**src/rtl/sobel_mag_pkg.sv**
```systemverilog
// Shared types and defaults for the Sobel magnitude / bit-serial sqrt slice.
package sobel_mag_pkg;

  typedef enum logic [1:0] {IDLE = 2'd0, SQUARE = 2'd1, ITER = 2'd2, DONE = 2'd3} state_e;

  localparam int GRAD_W_DEF = 11;
  localparam int RAD_W_DEF  = 32;
  localparam int PIX_W_DEF  = 8;
  localparam int PIX_SAT    = (1 << PIX_W_DEF) - 1;

  function automatic int root_w(input int rad_w);
    return rad_w / 2;
  endfunction

  localparam int ROOT_W_DEF = root_w(RAD_W_DEF);

endpackage

```
**src/rtl/sqrt_seq_core.sv**
```systemverilog
// Restoring integer square root datapath: one root bit per step strobe, two radicand bits consumed.
module sqrt_seq_core
  import sobel_mag_pkg::*;
#(
  parameter int RAD_W  = RAD_W_DEF,
  parameter int ROOT_W = root_w(RAD_W)
) (
  input  logic              clk,
  input  logic              rst_n,
  input  logic              load,
  input  logic [RAD_W-1:0]  load_rad,
  input  logic              step,
  output logic [ROOT_W-1:0] root
);

  // Remainder never exceeds 2*root, so ROOT_W+2 bits hold it; trial needs two more.
  localparam int REM_W = ROOT_W + 2;
  localparam int TRY_W = REM_W + 2;

  logic [RAD_W-1:0]  rad_q;
  logic [REM_W-1:0]  rem_q;
  logic [ROOT_W-1:0] root_q;
  logic [TRY_W-1:0]  rem_sh, trial;
  logic              neg;

  assign rem_sh = {rem_q, rad_q[RAD_W-1 -: 2]};
  assign trial  = rem_sh - {2'b00, root_q, 2'b01};
  assign neg    = trial[TRY_W-1];
  assign root   = root_q;

  always_ff @(posedge clk or negedge rst_n) begin
    if (!rst_n) begin
      rad_q  <= '0;
      rem_q  <= '0;
      root_q <= '0;
    end else if (load) begin
      rad_q  <= load_rad;
      rem_q  <= '0;
      root_q <= '0;
    end else if (step) begin
      rad_q  <= {rad_q[RAD_W-3:0], 2'b00};
      rem_q  <= neg ? rem_sh[REM_W-1:0] : trial[REM_W-1:0];
      root_q <= {root_q[ROOT_W-2:0], ~neg};
    end
  end

endmodule

```
**src/rtl/sobel_mag_sqrt_ctrl.sv**
```systemverilog
// Sobel gradient magnitude controller: square, bit-serial sqrt, saturate, valid/ready on both sides.
module sobel_mag_sqrt_ctrl
  import sobel_mag_pkg::*;
#(
  parameter int GRAD_W = GRAD_W_DEF,
  parameter int RAD_W  = RAD_W_DEF,
  parameter int ROOT_W = root_w(RAD_W),
  parameter int PIX_W  = PIX_W_DEF
) (
  input  logic                     clk,
  input  logic                     rst_n,
  input  logic                     in_valid,
  output logic                     in_ready,
  input  logic signed [GRAD_W-1:0] in_gx,
  input  logic signed [GRAD_W-1:0] in_gy,
  output logic                     out_valid,
  input  logic                     out_ready,
  output logic [ROOT_W-1:0]        out_root,
  output logic [PIX_W-1:0]         out_mag,
  output logic                     busy
);

  localparam logic [1:0] S_IDLE   = IDLE;
  localparam logic [1:0] S_SQUARE = SQUARE;
  localparam logic [1:0] S_ITER   = ITER;
  localparam logic [1:0] S_DONE   = DONE;
  localparam int         CNT_W    = $clog2(ROOT_W + 1);
  localparam int         SAT      = (1 << PIX_W) - 1;

  logic [1:0]                state;
  logic [CNT_W-1:0]          cnt;
  logic signed [GRAD_W-1:0]  gx_q, gy_q;
  logic signed [2*GRAD_W-1:0] px, py;
  logic [2*GRAD_W:0]         sum;
  logic [ROOT_W-1:0]         root;
  logic                      accept, load, step;

  assign px = gx_q * gx_q;
  assign py = gy_q * gy_q;
  assign sum = {1'b0, px} + {1'b0, py};

  assign in_ready  = rst_n && ((state == S_IDLE) || (state == S_DONE && out_ready));
  assign accept    = in_valid && in_ready;
  assign out_valid = (state == S_DONE);
  assign busy      = (state != S_IDLE);
  assign load      = (state == S_SQUARE);
  // Counter runs ROOT_W..1 while stepping; the count-zero cycle lets the root settle before capture.
  assign step      = (state == S_ITER) && (cnt != '0);

  sqrt_seq_core #(.RAD_W(RAD_W), .ROOT_W(ROOT_W)) u_core (
    .clk      (clk),
    .rst_n    (rst_n),
    .load     (load),
    .load_rad (RAD_W'(sum)),
    .step     (step),
    .root     (root)
  );

  always_ff @(posedge clk or negedge rst_n) begin
    if (!rst_n) begin
      state    <= S_IDLE;
      cnt      <= '0;
      gx_q     <= '0;
      gy_q     <= '0;
      out_root <= '0;
      out_mag  <= '0;
    end else begin
      if (accept) begin
        gx_q <= in_gx;
        gy_q <= in_gy;
      end
      case (state)
        S_IDLE:   if (accept) state <= S_SQUARE;
        S_SQUARE: begin
          cnt   <= CNT_W'(ROOT_W);
          state <= S_ITER;
        end
        S_ITER: begin
          if (cnt != '0) begin
            cnt <= cnt - 1'b1;
          end else begin
            out_root <= root;
            out_mag  <= (root > ROOT_W'(SAT)) ? PIX_W'(SAT) : root[PIX_W-1:0];
            state    <= S_DONE;
          end
        end
        default:  if (out_ready) state <= accept ? S_SQUARE : S_IDLE;
      endcase
    end
  end

endmodule

```
**config.mk**
```make
export PLATFORM = ihp-sg13g2
export DESIGN_NAME = sobel_mag_sqrt_ctrl
export DESIGN_NICKNAME = d
export VERILOG_FILES = /design/src/rtl/sobel_mag_pkg.sv /design/src/rtl/sqrt_seq_core.sv /design/src/rtl/sobel_mag_sqrt_ctrl.sv
export SDC_FILE = /design/constraint.sdc
export NUM_CORES = 1
export LEC_CHECK = 0
export BUFFER_PORTS_ARGS = -buffer_cell sg13g2_buf_2
export CORE_MARGIN = 18
export CORE_UTILIZATION = 64
export CTS_CLUSTER_SIZE = 5
export DETAILED_ROUTE_END_ITERATION = 8
export GPL_TIMING_DRIVEN = 1
export PLACE_DENSITY = 0.82
export SLEW_MARGIN = 20
export SYNTH_ARGS = -nofsm -noshare
export SYNTH_HDL_FRONTEND = slang
export SYNTH_SLANG_ARGS = --single-unit
```
**constraint.sdc**
```tcl
create_clock -name clk -period 7.3 [get_ports clk]
set_input_delay 1.46 -clock clk [delete_from_list [all_inputs] [get_ports clk]]
set_output_delay 1.46 -clock clk [all_outputs]
set_load 0.005 [all_outputs]
```
==> results of run 1 <==
==> worst max-delay path: stages, from the launching register on <==
cell and delay [ps]:
sg13g2_dfrbpq_1 180, sg13g2_buf_1 170, sg13g2_buf_1 210, sg13g2_buf_1 220
sg13g2_nand2_1 280, sg13g2_nor3_1 310, sg13g2_nor2_1 90, sg13g2_a21oi_1 180
sg13g2_xnor2_1 200, sg13g2_xor2_1 160, sg13g2_o21ai_1 220, sg13g2_nor2b_1 180
sg13g2_a21oi_1 170, sg13g2_a21oi_2 150, sg13g2_a221oi_1 130, sg13g2_o21ai_1 200
sg13g2_nand2_1 110, sg13g2_a221oi_1 180, sg13g2_nor3_1 80, sg13g2_nand2b_2 140
sg13g2_a21o_1 140, sg13g2_a221oi_1 290, sg13g2_nand2_1 110, sg13g2_a221oi_1 150
sg13g2_a22oi_1 100
==> worst paths after layout <==
kind,slack (ps),end,start,cells after the start
hold / removal,280,out_root[3]$_DFFE_PN0P_,out_root[3]$_DFFE_PN0P_,2
hold reg to reg,280,out_root[3]$_DFFE_PN0P_,out_root[3]$_DFFE_PN0P_,2
max in group asynchronous,4310,out_root[2]$_DFFE_PN0P_,rst_n,8
setup / recovery,2820,u_core.rad_q[20]$_DFFE_PN0P_,gx_q[5]$_DFFE_PN0P_,24
setup reg to reg,2820,u_core.rad_q[20]$_DFFE_PN0P_,gx_q[5]$_DFFE_PN0P_,24
min in group asynchronous,1590,gy_q[2]$_DFFE_PN0P_,rst_n,2
==> placed cells by master (no fill, tap or decap) <==
cell type / n
sg13g2_buf_8: 33
sg13g2_nand2b_2: 1
sg13g2_buf_2: 52
sg13g2_nand3b_1: 6
sg13g2_nand2_1: 281
sg13g2_dfrbpq_1: 119
sg13g2_or4_1: 2
sg13g2_xnor2_1: 246
sg13g2_nor4_2: 1
sg13g2_buf_1: 201
sg13g2_and2_1: 58
sg13g2_and3_1: 3
sg13g2_nand2_2: 3
sg13g2_a221oi_1: 54
sg13g2_nand4_1: 16
sg13g2_nor2b_1: 44
sg13g2_xor2_1: 88
sg13g2_a22oi_1: 82
sg13g2_nor2_1: 190
sg13g2_buf_16: 16
sg13g2_o21ai_1: 328
sg13g2_a21oi_2: 6
sg13g2_nand3_1: 100
sg13g2_nor4_1: 13
sg13g2_nor2_2: 1
sg13g2_and4_1: 8
sg13g2_nor2b_2: 1
sg13g2_inv_1: 115
sg13g2_a21oi_1: 165
sg13g2_nor3_1: 56
sg13g2_nand2b_1: 66
sg13g2_nor3_2: 1
sg13g2_or2_1: 42
sg13g2_or3_1: 7
sg13g2_mux2_1: 52
sg13g2_a21o_1: 62
==> cells in the mapped netlist (all sizes together), types with 6 or more instances <==
master / n / share of area
a21o: 62 / 0.027
a21oi: 171 / 0.054
a221oi: 54 / 0.027
a22oi: 82 / 0.030
and2: 58 / 0.018
and4: 8 / 0.0040
buf: 269 / 0.086
dfrbpq: 119 / 0.20
inv: 106 / 0.020
mux2: 52 / 0.032
nand2: 284 / 0.071
nand2b: 67 / 0.021
nand3: 100 / 0.031
nand3b: 6 / 0.0026
nand4: 16 / 0.0060
nor2: 191 / 0.048
nor2b: 45 / 0.014
nor3: 57 / 0.018
nor4: 14 / 0.0056
o21ai: 328 / 0.10
or2: 42 / 0.013
or3: 7 / 0.0030
xnor2: 246 / 0.12
xor2: 88 / 0.044
==> per-stage QoR <==
step | cells | setup WS, ps
floorplan | 2477 | 3940
global placement | 2461 | 3150
detailed placement | 2461 | 2930
CTS | 2519 | 2920
global route | 2519 | 2500
finish | 2519 | 2820
==> registers in the layout, summed over array words and instances, names as in the netlist <==
register      count
gy_q             11
out_mag           8
u_core.root      16
out_root         16
u_core.rad_q     32
u_core.rem_q     18
cnt               5
gx_q             11
state             2
==> final cells by class <==
cell class              instances  area (sq um)  area share
clock buffers                  49          1500      0.0498
flip-flops and latches        119          5830       0.193
clock inverters                 9          49.0     0.00162
multi-input cells            1983         20300       0.673
inverters                     106           577      0.0191
repair buffers                253          1930      0.0639
==> cell families (layout without fill, tap and decap cells) <==
logic type,after synthesis,in the layout,synth area share
AOI/OAI and AO/OA,697,697,0.240
xor gates and xnor gates,334,334,0.166
buffers and inverters,375,417,0.106
DFF,119,119,0.199
muxes,52,52,0.0323
and+or+nand+nor,900,900,0.257
==> metal layers <==
metal,up-vias,global-route usage,part of all wire
Metal1,8505,-,-
Metal2,8030,0.338,0.49
Metal3,991,0.196,0.42
Metal4,10,0.00489,0.082
Metal5,-,0,0.0011
==> qor.txt, run 1 <==
status - complete, but fails checks
failing checks - max-fanout violations
Startpoint Class - register
effective utilization at floorplan - 0.648
netlist area before placement - 29,200 sq um
Sinks on Clock Net - 119
fraction of final layout cells sized beyond drive strength 1 - 0.0457
Vias/cell - 6.96
critical path data required time - 7530 ps
layout-stage area growth over the synthesis result - 3.31%
number of max-fanout violations in the final report - 1
post-detailed-placement cell area - 28,700 sq um
transition time at the pin with the least slew margin - 479 ps
Die Wd - 250 um
Die Y-Extent - 250 um
Final Hold Vio Count - 0
Finished Core Util - 0.670
setup repair after global routing missed its margin - false
total gr overflow - 0
Rel. slew slack - 0.809
largest net degree at the start of global routing - 17
total die area - 62,400 sq um
count of fill cells added during filler insertion - 2,295
initial DRC count - 1,466
time the worst path needs with I/O delays and setup - 4480 ps
ANT cells - 0
Num CTS Buffers - 49
setup violation total in the final timing report - 0
number of rows in the core area - 56
Detail Placement HPWL - 47.9 mm
number of distinct library cells after synthesis - 36
fmax - 223 MHz
clock tree from TritonCTS - done
number of instances resized during post-cts repair - 0
fin area - 30,200 sq um
Fin Hold WS - 281 ps
detailed-routing wirelength on Metal2 - 31.0 mm
DRC - 0
GRT Total Usage - 0.131
endpoint type of the worst setup path - register
CTS H-tree depth - 5
insertion delay to the later sink of the worst-skew pair - 370 ps
Detail Route Antenna Nets - 0
sequential area share after synthesis - 0.199
total wirelength of the detailed-routed design - 62.9 mm
wire length of the first global-routing pass - 100 mm
clock transition at the registers of the reported paths - 30 ps
post-CTS setup repair buffer count - 0
critical path class - reg2reg
max-slew violation count - 0
Boundary Pins - 53
antenna violations before repair - 0
Detail Route Metal4 WL - 5.18 mm
clock tree skew after final layout - 17.8 ps
worst hold path type - reg2reg
Syn Area/Cell - 11.8 sq um
count of port buffers added during placement - 52
via count of the first global-routing pass - 16,000
routability congestion estimate - 0.521
count of yosys warnings during synthesis - 1
Avg WL per Cell - 25.0 um
number of max-capacitance violations reported - 0
amount of wire on Metal3 after detailed routing - 26.7 mm
number of synthesized register bits - 119
most frequently used flop master after synthesis - sg13g2_dfrbpq_1
cts hold-fix bufs - 0
tap cell count - 0
total number of nets in the final design - 2,538
Tcrit/Tclk final - 0.614
CTS max path bufs - 3
clock root cell - sg13g2_buf_8
Post-Syn Nets - 2,503
via count - 17,500
setup TNS - 0 ps
area of the core - 45,100 sq um
CP arrival - 4710 ps
Cells after Synth - 2,477
number of detailed-routing iterations run before antenna repair - 5
highest fanout seen on the critical path - 8
Power of run 1 is left out: the tool's default activity adds up to more than one toggle a clock period on the data nets, which glitch-free logic cannot reach.
==> run 2: changes to the inputs <==
CORE_UTILIZATION = 59   (was 64)
PLACE_DENSITY = 0.79   (was 0.82)
clock period = 3.86 ns   (was 7.3 ns; I/O delays follow)
==> run 2 against run 1 <==
Compared with the run above: the run still ends with max-fanout violations unresolved; final cell count up 9.7%; count of clock-buffer cells in the layout did not move; design area grew 8.3%; first-iteration DRC count grew 6.9%; critical path type unchanged.
==> qor.txt, run 2 (synthesis results as in run 1) <==
status - complete, but fails checks
failing checks - max-fanout violations
critical path class - reg2reg
min-delay src - u_core.rad_q[29]$_DFFE_PN0P_
ANT cells - 0 (unchanged)
number of max-capacitance violations reported - 0 (unchanged)
Boundary Pins - 53 (unchanged)
area of the core - 48,700 sq um (+8.0%)
number of rows in the core area - 58 (+3.6%)
tap cell count - 0 (unchanged)
Final Hold Vio Count - 0 (unchanged)
effective utilization at floorplan - 0.600 (-0.0480)
worst r2r dst - u_core.rad_q[20]$_DFFE_PN0P_
fraction of final layout cells sized beyond drive strength 1 - 0.110 (+0.0640)
largest registers in the final layout - u_core.rad_q (32), u_core.rem_q (18)
Detail Placement HPWL - 49.2 mm (+2.6%)
Startpoint Class - register
setup violation total in the final timing report - 0 (unchanged)
endpoint type of the worst setup path - register
insertion delay to the later sink of the worst-skew pair - 380 ps (about the same)
cts hold-fix bufs - 0 (unchanged)
total die area - 66,900 sq um (+7.2%)
Num CTS Buffers - 49 (unchanged)
max-slew violation count - 0 (unchanged)
most common cell after layout, fill and taps aside - sg13g2_buf_1
clock transition at the registers of the reported paths - 30 ps (about the same)
largest register by flop count - u_core.rad_q
largest net degree at the start of global routing - 17 (unchanged)
transition time at the pin with the least slew margin - 465 ps (-13.7 ps)
layout-stage area growth over the synthesis result - 11.9%
clock tree skew after final layout - 21.1 ps (+3.28 ps)
total gr overflow - 0 (unchanged)
via count of the first global-routing pass - 16,800 (+4.8%)
setup slack after layout - 23.8 ps (-2790 ps)
fmax - 261 MHz (+17%)
routability congestion estimate - 0.519 (-0.38%)
total wirelength of the detailed-routed design - 68.4 mm (+8.7%)
end point of the most critical hold path - u_core.rad_q[31]$_DFFE_PN0P_
GRT Total Usage - 0.126 (-0.00505)
DRC - 0 (unchanged)
worst hold path type - reg2reg
leading cell types in the layout, fill and taps excluded - sg13g2_buf_1, sg13g2_o21ai_1, sg13g2_nand2_1
worst reg-to-reg setup slack - 20 ps (-2790 ps)
via count - 18,800 (+7.1%)
Die Y-Extent - 259 um (+3.6%)
total placed cells including tap cells - 2,518 (+2.3%)
Detail Route Antenna Nets - 0 (unchanged)
post-layout instance count excluding filler cells - 2,763 (+9.7%)
count of port buffers added during placement - 52 (unchanged)
startpoint of the most critical register-to-register path - gx_q[8]$_DFFE_PN0P_
antenna violations before repair - 0 (unchanged)
Avg WL per Cell - 24.8 um (-0.93%)
setup repair after global routing missed its margin - true
time the worst path needs with I/O delays and setup - 3840 ps (-647 ps)
Die Wd - 259 um (+3.6%)
number of cells on the worst hold path - 2 (unchanged)
total number of nets in the final design - 2,782 (+9.6%)
Setup WS pre-CTS - -106 ps (-3040 ps)
Tcrit/Tclk final - 0.994 (+0.380)
number of cells on the worst reg-to-reg path - 26 (+8.3%)
CP arrival - 4070 ps (-640 ps)
wire length of the first global-routing pass - 104 mm (+3.6%)
clock tree from TritonCTS - done
number of detailed-routing iterations run before antenna repair - 5 (unchanged)
clock root cell - sg13g2_buf_8
count of fill cells added during filler insertion - 2,407 (+4.9%)
CTS H-tree depth - 5 (unchanged)
highest fanout seen on the critical path - 8 (unchanged)
Rel. slew slack - 0.815 (+0.00546)
number of max-fanout violations in the final report - 1 (unchanged)
initial DRC count - 1,567 (+6.9%)
flip-flop count of the largest register after layout - 32 (unchanged)
Vias/cell - 6.80 (-2.3%)
Sinks on Clock Net - 119 (unchanged)
CTS max path bufs - 3 (unchanged)
critical path data required time - 4090 ps (-3440 ps)
==> run 2: critical path, cell delays in order (launching register included) <==
cell	delay (ps)
sg13g2_dfrbpq_2	250
sg13g2_buf_2	160
sg13g2_nand2_2	100
sg13g2_xor2_1	160
sg13g2_xnor2_1	130
sg13g2_xnor2_1	210
sg13g2_xnor2_1	180
sg13g2_xnor2_1	160
sg13g2_xnor2_1	140
sg13g2_xor2_1	150
sg13g2_xnor2_1	120
sg13g2_buf_2	120
sg13g2_nand2_1	70
sg13g2_a21oi_2	120
sg13g2_a221oi_1	130
sg13g2_buf_1	100
sg13g2_nor2_2	100
sg13g2_nand2_1	100
sg13g2_a221oi_1	220
sg13g2_nor3_2	80
sg13g2_nand2b_2	140
sg13g2_a21o_1	140
sg13g2_a221oi_1	150
sg13g2_buf_2	140
sg13g2_nand2_2	60
sg13g2_a221oi_1	150
sg13g2_a22oi_1	110
==> run 2: metrics by stage <==
| stage | area (sq um) | utilization | TNS, ps | hold WS (ps) |
|---|---|---|---|---|
| 2_1_floorplan | 29200 | - | 0 | 266 |
| 3_3_place_gp | 29100 | 0.598 | 0 | 271 |
| 3_5_place_dp | 29100 | 0.598 | -245 | 277 |
| 4_1_cts | 30900 | 0.633 | 0 | 256 |
| 5_1_grt | 32700 | 0.672 | -701 | 288 |
| 6_report | 32700 | 0.672 | 0 | 281 |
==> run 2: worst max-delay path by stage <==
stage,start,endpoint,slack [ps],depth (start not counted)
after CTS,gy_q[1]$_DFFE_PN0P_,u_core.rad_q[19]$_DFFE_PN0P_,1,25
after detailed placement,gx_q[6]$_DFFE_PN0P_,u_core.rad_q[20]$_DFFE_PN0P_,-110,23
final,gx_q[8]$_DFFE_PN0P_,u_core.rad_q[20]$_DFFE_PN0P_,20,26
after global routing,gx_q[8]$_DFFE_PN0P_,u_core.rad_q[20]$_DFFE_PN0P_,-200,26
after global placement,gy_q[6]$_DFFE_PN0P_,u_core.rad_q[20]$_DFFE_PN0P_,60,23
after floorplan,gy_q[2]$_DFFE_PN0P_,u_core.rad_q[20]$_DFFE_PN0P_,500,26
==> run 2: layout make-up <==
type	count	area, sq um	share of cell area
inverter	106	588	0.0180
timing repair buffer	497	4160	0.127
clock inverter	9	49.0	0.00150
multi-input combinational	1983	20600	0.628
sequential	119	5860	0.179
clock buffer	49	1500	0.0460
==> run 2: per-layer routing <==
metal / global-route usage / wire length, um / vias to the layer above
Metal5: 0 / 121 / -
Metal4: 0.00692 / 6700 / 17
Metal3: 0.190 / 28500 / 1177
Metal2: 0.321 / 33100 / 8583
Metal1: - / - / 9010
==> run 2: what timing repair did <==
action	CTS	global route
pin swaps	8	148
gates resized for setup	1	172
setup buffers	23	166
endpoints found under the setup margin	3	23
Power of run 2 is left out for the same reason.
==> run 3: changes to the inputs <==
MAX_ROUTING_LAYER = Metal4   (was default)
==> run 3 against run 2 <==
Compared with the run above: the run ends with max-fanout violations, negative setup slack unresolved; sequential share of layout area shrank 0.086 points; worst hold slack improved by 0.57 ps; die area did not move; largest cell class unchanged; clock skew about the same; first-iteration DRC count up 10%; final cell count grew 0.69%; critical path depth grew 1; routed wire length rose by 1.4%; count of clock-buffer cells in the layout is the same; global-route usage rose by 4.8 points; utilization up 0.39 points.
==> qor.txt, run 3 (synthesis results as in run 1) <==
total gr overflow - 0 (unchanged)
total wirelength of the detailed-routed design - 69.4 mm (+1.4%)
clock root cell - sg13g2_buf_8
initial DRC count - 1,731 (+10%)
Num CTS Buffers - 49 (unchanged)
max-slew violation count - 0 (unchanged)
critical path data required time - 4110 ps (+20 ps)
failing checks - max-fanout violations, negative setup slack
ANT cells - 0 (unchanged)
highest fanout seen on the critical path - 8 (unchanged)
setup violation total in the final timing report - 2 (+2)
Setup WS pre-CTS - -106 ps (unchanged)
Final Hold Vio Count - 0 (unchanged)
largest registers in the final layout - u_core.rad_q (32), u_core.rem_q (18)
count of port buffers added during placement - 52 (unchanged)
CTS H-tree depth - 5 (unchanged)
critical path class - reg2reg
area of the core - 48,700 sq um (unchanged)
Fin Hold WS - 282 ps (+0.565 ps)
setup slack after layout - -31.2 ps (-55.0 ps)
number of rows in the core area - 58 (unchanged)
via count - 19,100 (+1.4%)
antenna violations before repair - 0 (unchanged)
leading cell types in the layout, fill and taps excluded - sg13g2_buf_1, sg13g2_o21ai_1, sg13g2_nand2_1
Boundary Pins - 53 (unchanged)
setup repair after global routing missed its margin - true
Avg WL per Cell - 24.9 um (+0.72%)
worst hold path type - reg2reg
fraction of final layout cells sized beyond drive strength 1 - 0.113 (+0.00356)
number of max-capacitance violations reported - 0 (unchanged)
fin area - 32,900 sq um (+0.58%)
Detail Placement HPWL - 49.2 mm (unchanged)
clock tree from TritonCTS - done
cts hold-fix bufs - 0 (unchanged)
via count of the first global-routing pass - 16,900 (+0.36%)
CTS max path bufs - 3 (unchanged)
endpoint type of the worst setup path - register
footprint of the multi-input gates - 20,600 sq um (about the same)
clock transition at the registers of the reported paths - 30 ps (about the same)
DRC - 0 (unchanged)
Startpoint Class - register
largest register by flop count - u_core.rad_q
Seq. cell area - 5870 sq um (about the same)
tap cell count - 0 (unchanged)
Detail Route Antenna Nets - 0 (unchanged)
routability congestion estimate - 0.642 (+24%)
Vias/cell - 6.85 (+0.74%)
CP arrival - 4140 ps (+70 ps)
insertion delay to the later sink of the worst-skew pair - 380 ps (about the same)
GRT Total Usage - 0.174 (+0.0481)
Die Y-Extent - 259 um (unchanged)
post-detailed-placement cell area - 29,100 sq um (unchanged)
Die Wd - 259 um (unchanged)
most common cell after layout, fill and taps aside - sg13g2_buf_1
wire length of the first global-routing pass - 104 mm (+0.25%)
layout-stage area growth over the synthesis result - 12.5%
status - complete, but fails checks
number of detailed-routing iterations run before antenna repair - 5 (unchanged)
clock tree skew after final layout - 20.8 ps (-0.288 ps)
Rel. slew slack - 0.811 (-0.00367)
total number of nets in the final design - 2,801 (+0.68%)
flip-flop count of the largest register after layout - 32 (unchanged)
time the worst path needs with I/O delays and setup - 3890 ps (+55.0 ps)
number of max-fanout violations in the final report - 1 (unchanged)
Tcrit/Tclk final - 1.01 (+0.0143)
largest net degree at the start of global routing - 17 (unchanged)
Sinks on Clock Net - 119 (unchanged)
fmax - 257 MHz (-1.4%)
total die area - 66,900 sq um (unchanged)
count of fill cells added during filler insertion - 2,385 (-0.91%)
Finished Core Util - 0.676 (+0.00387)
transition time at the pin with the least slew margin - 474 ps (+9.20 ps)
effective utilization at floorplan - 0.600 (unchanged)
run 3: worst paths after layout:
check | startpoint | to | slack (ps) | cells after the start
setup / recovery | gy_q[2]$_DFFE_PN0P_ | u_core.rad_q[19]$_DFFE_PN0P_ | -30 | 27
hold / removal | u_core.rad_q[29]$_DFFE_PN0P_ | u_core.rad_q[31]$_DFFE_PN0P_ | 280 | 2
setup reg to reg | gy_q[2]$_DFFE_PN0P_ | u_core.rad_q[19]$_DFFE_PN0P_ | -30 | 27
hold reg to reg | u_core.rad_q[29]$_DFFE_PN0P_ | u_core.rad_q[31]$_DFFE_PN0P_ | 280 | 2
max in group asynchronous | rst_n | out_mag[3]$_DFFE_PN0P_ | 1710 | 7
min in group asynchronous | rst_n | gy_q[1]$_DFFE_PN0P_ | 690 | 1
run 3: timing repair:
| action | in CTS | in global routing |
|---|---|---|
| setup buffers | 23 | 184 |
| pin swaps | 8 | 162 |
| endpoints found under the setup margin | 3 | 23 |
| gates resized for setup | 1 | 186 |
| hold endpoints to repair | 0 | 0 |
run 3: layout make-up:
cell class	instances	share of cell area
clock inverters	9	0.00149
inverters	106	0.0179
flip-flops and latches	119	0.178
multi-input cells	1983	0.625
repair buffers	516	0.131
clock buffers	49	0.0457
run 3: critical path, cell delays in order (launching register included):
cell and delay, ps:
sg13g2_dfrbpq_2 250, sg13g2_buf_8 120, sg13g2_nand2_2 70, sg13g2_xnor2_1 160, sg13g2_xor2_1 250, sg13g2_buf_1 120, sg13g2_a21o_1 120, sg13g2_a21oi_1 150
sg13g2_nor3_1 220, sg13g2_or4_1 160, sg13g2_nand4_1 180, sg13g2_xnor2_1 180, sg13g2_buf_1 120, sg13g2_xnor2_1 100, sg13g2_xnor2_1 170, sg13g2_buf_2 130
sg13g2_inv_2 40, sg13g2_o21ai_1 80, sg13g2_buf_1 140, sg13g2_nand3_1 140, sg13g2_a221oi_1 220, sg13g2_o21ai_1 150, sg13g2_a21oi_2 120, sg13g2_o21ai_1 90
sg13g2_a21oi_2 100, sg13g2_nor2_2 40, sg13g2_xnor2_1 90, sg13g2_o21ai_1 80
run 3: layer usage:
layer	GRT usage	routed length (um)	up-vias
Metal5	-	0	-
Metal4	0.00776	6990	0
Metal3	0.189	28900	1261
Metal2	0.320	33400	8757
Metal1	-	-	9039
run 3: metrics by stage:
step / std cells / setup TNS [ps]
finish: 2782 / -37.2
global route: 2782 / -1030
CTS: 2599 / 0
detailed placement: 2518 / -245
global placement: 2518 / 0
floorplan: 2477 / 0
Power of run 3 is left out for the same reason.
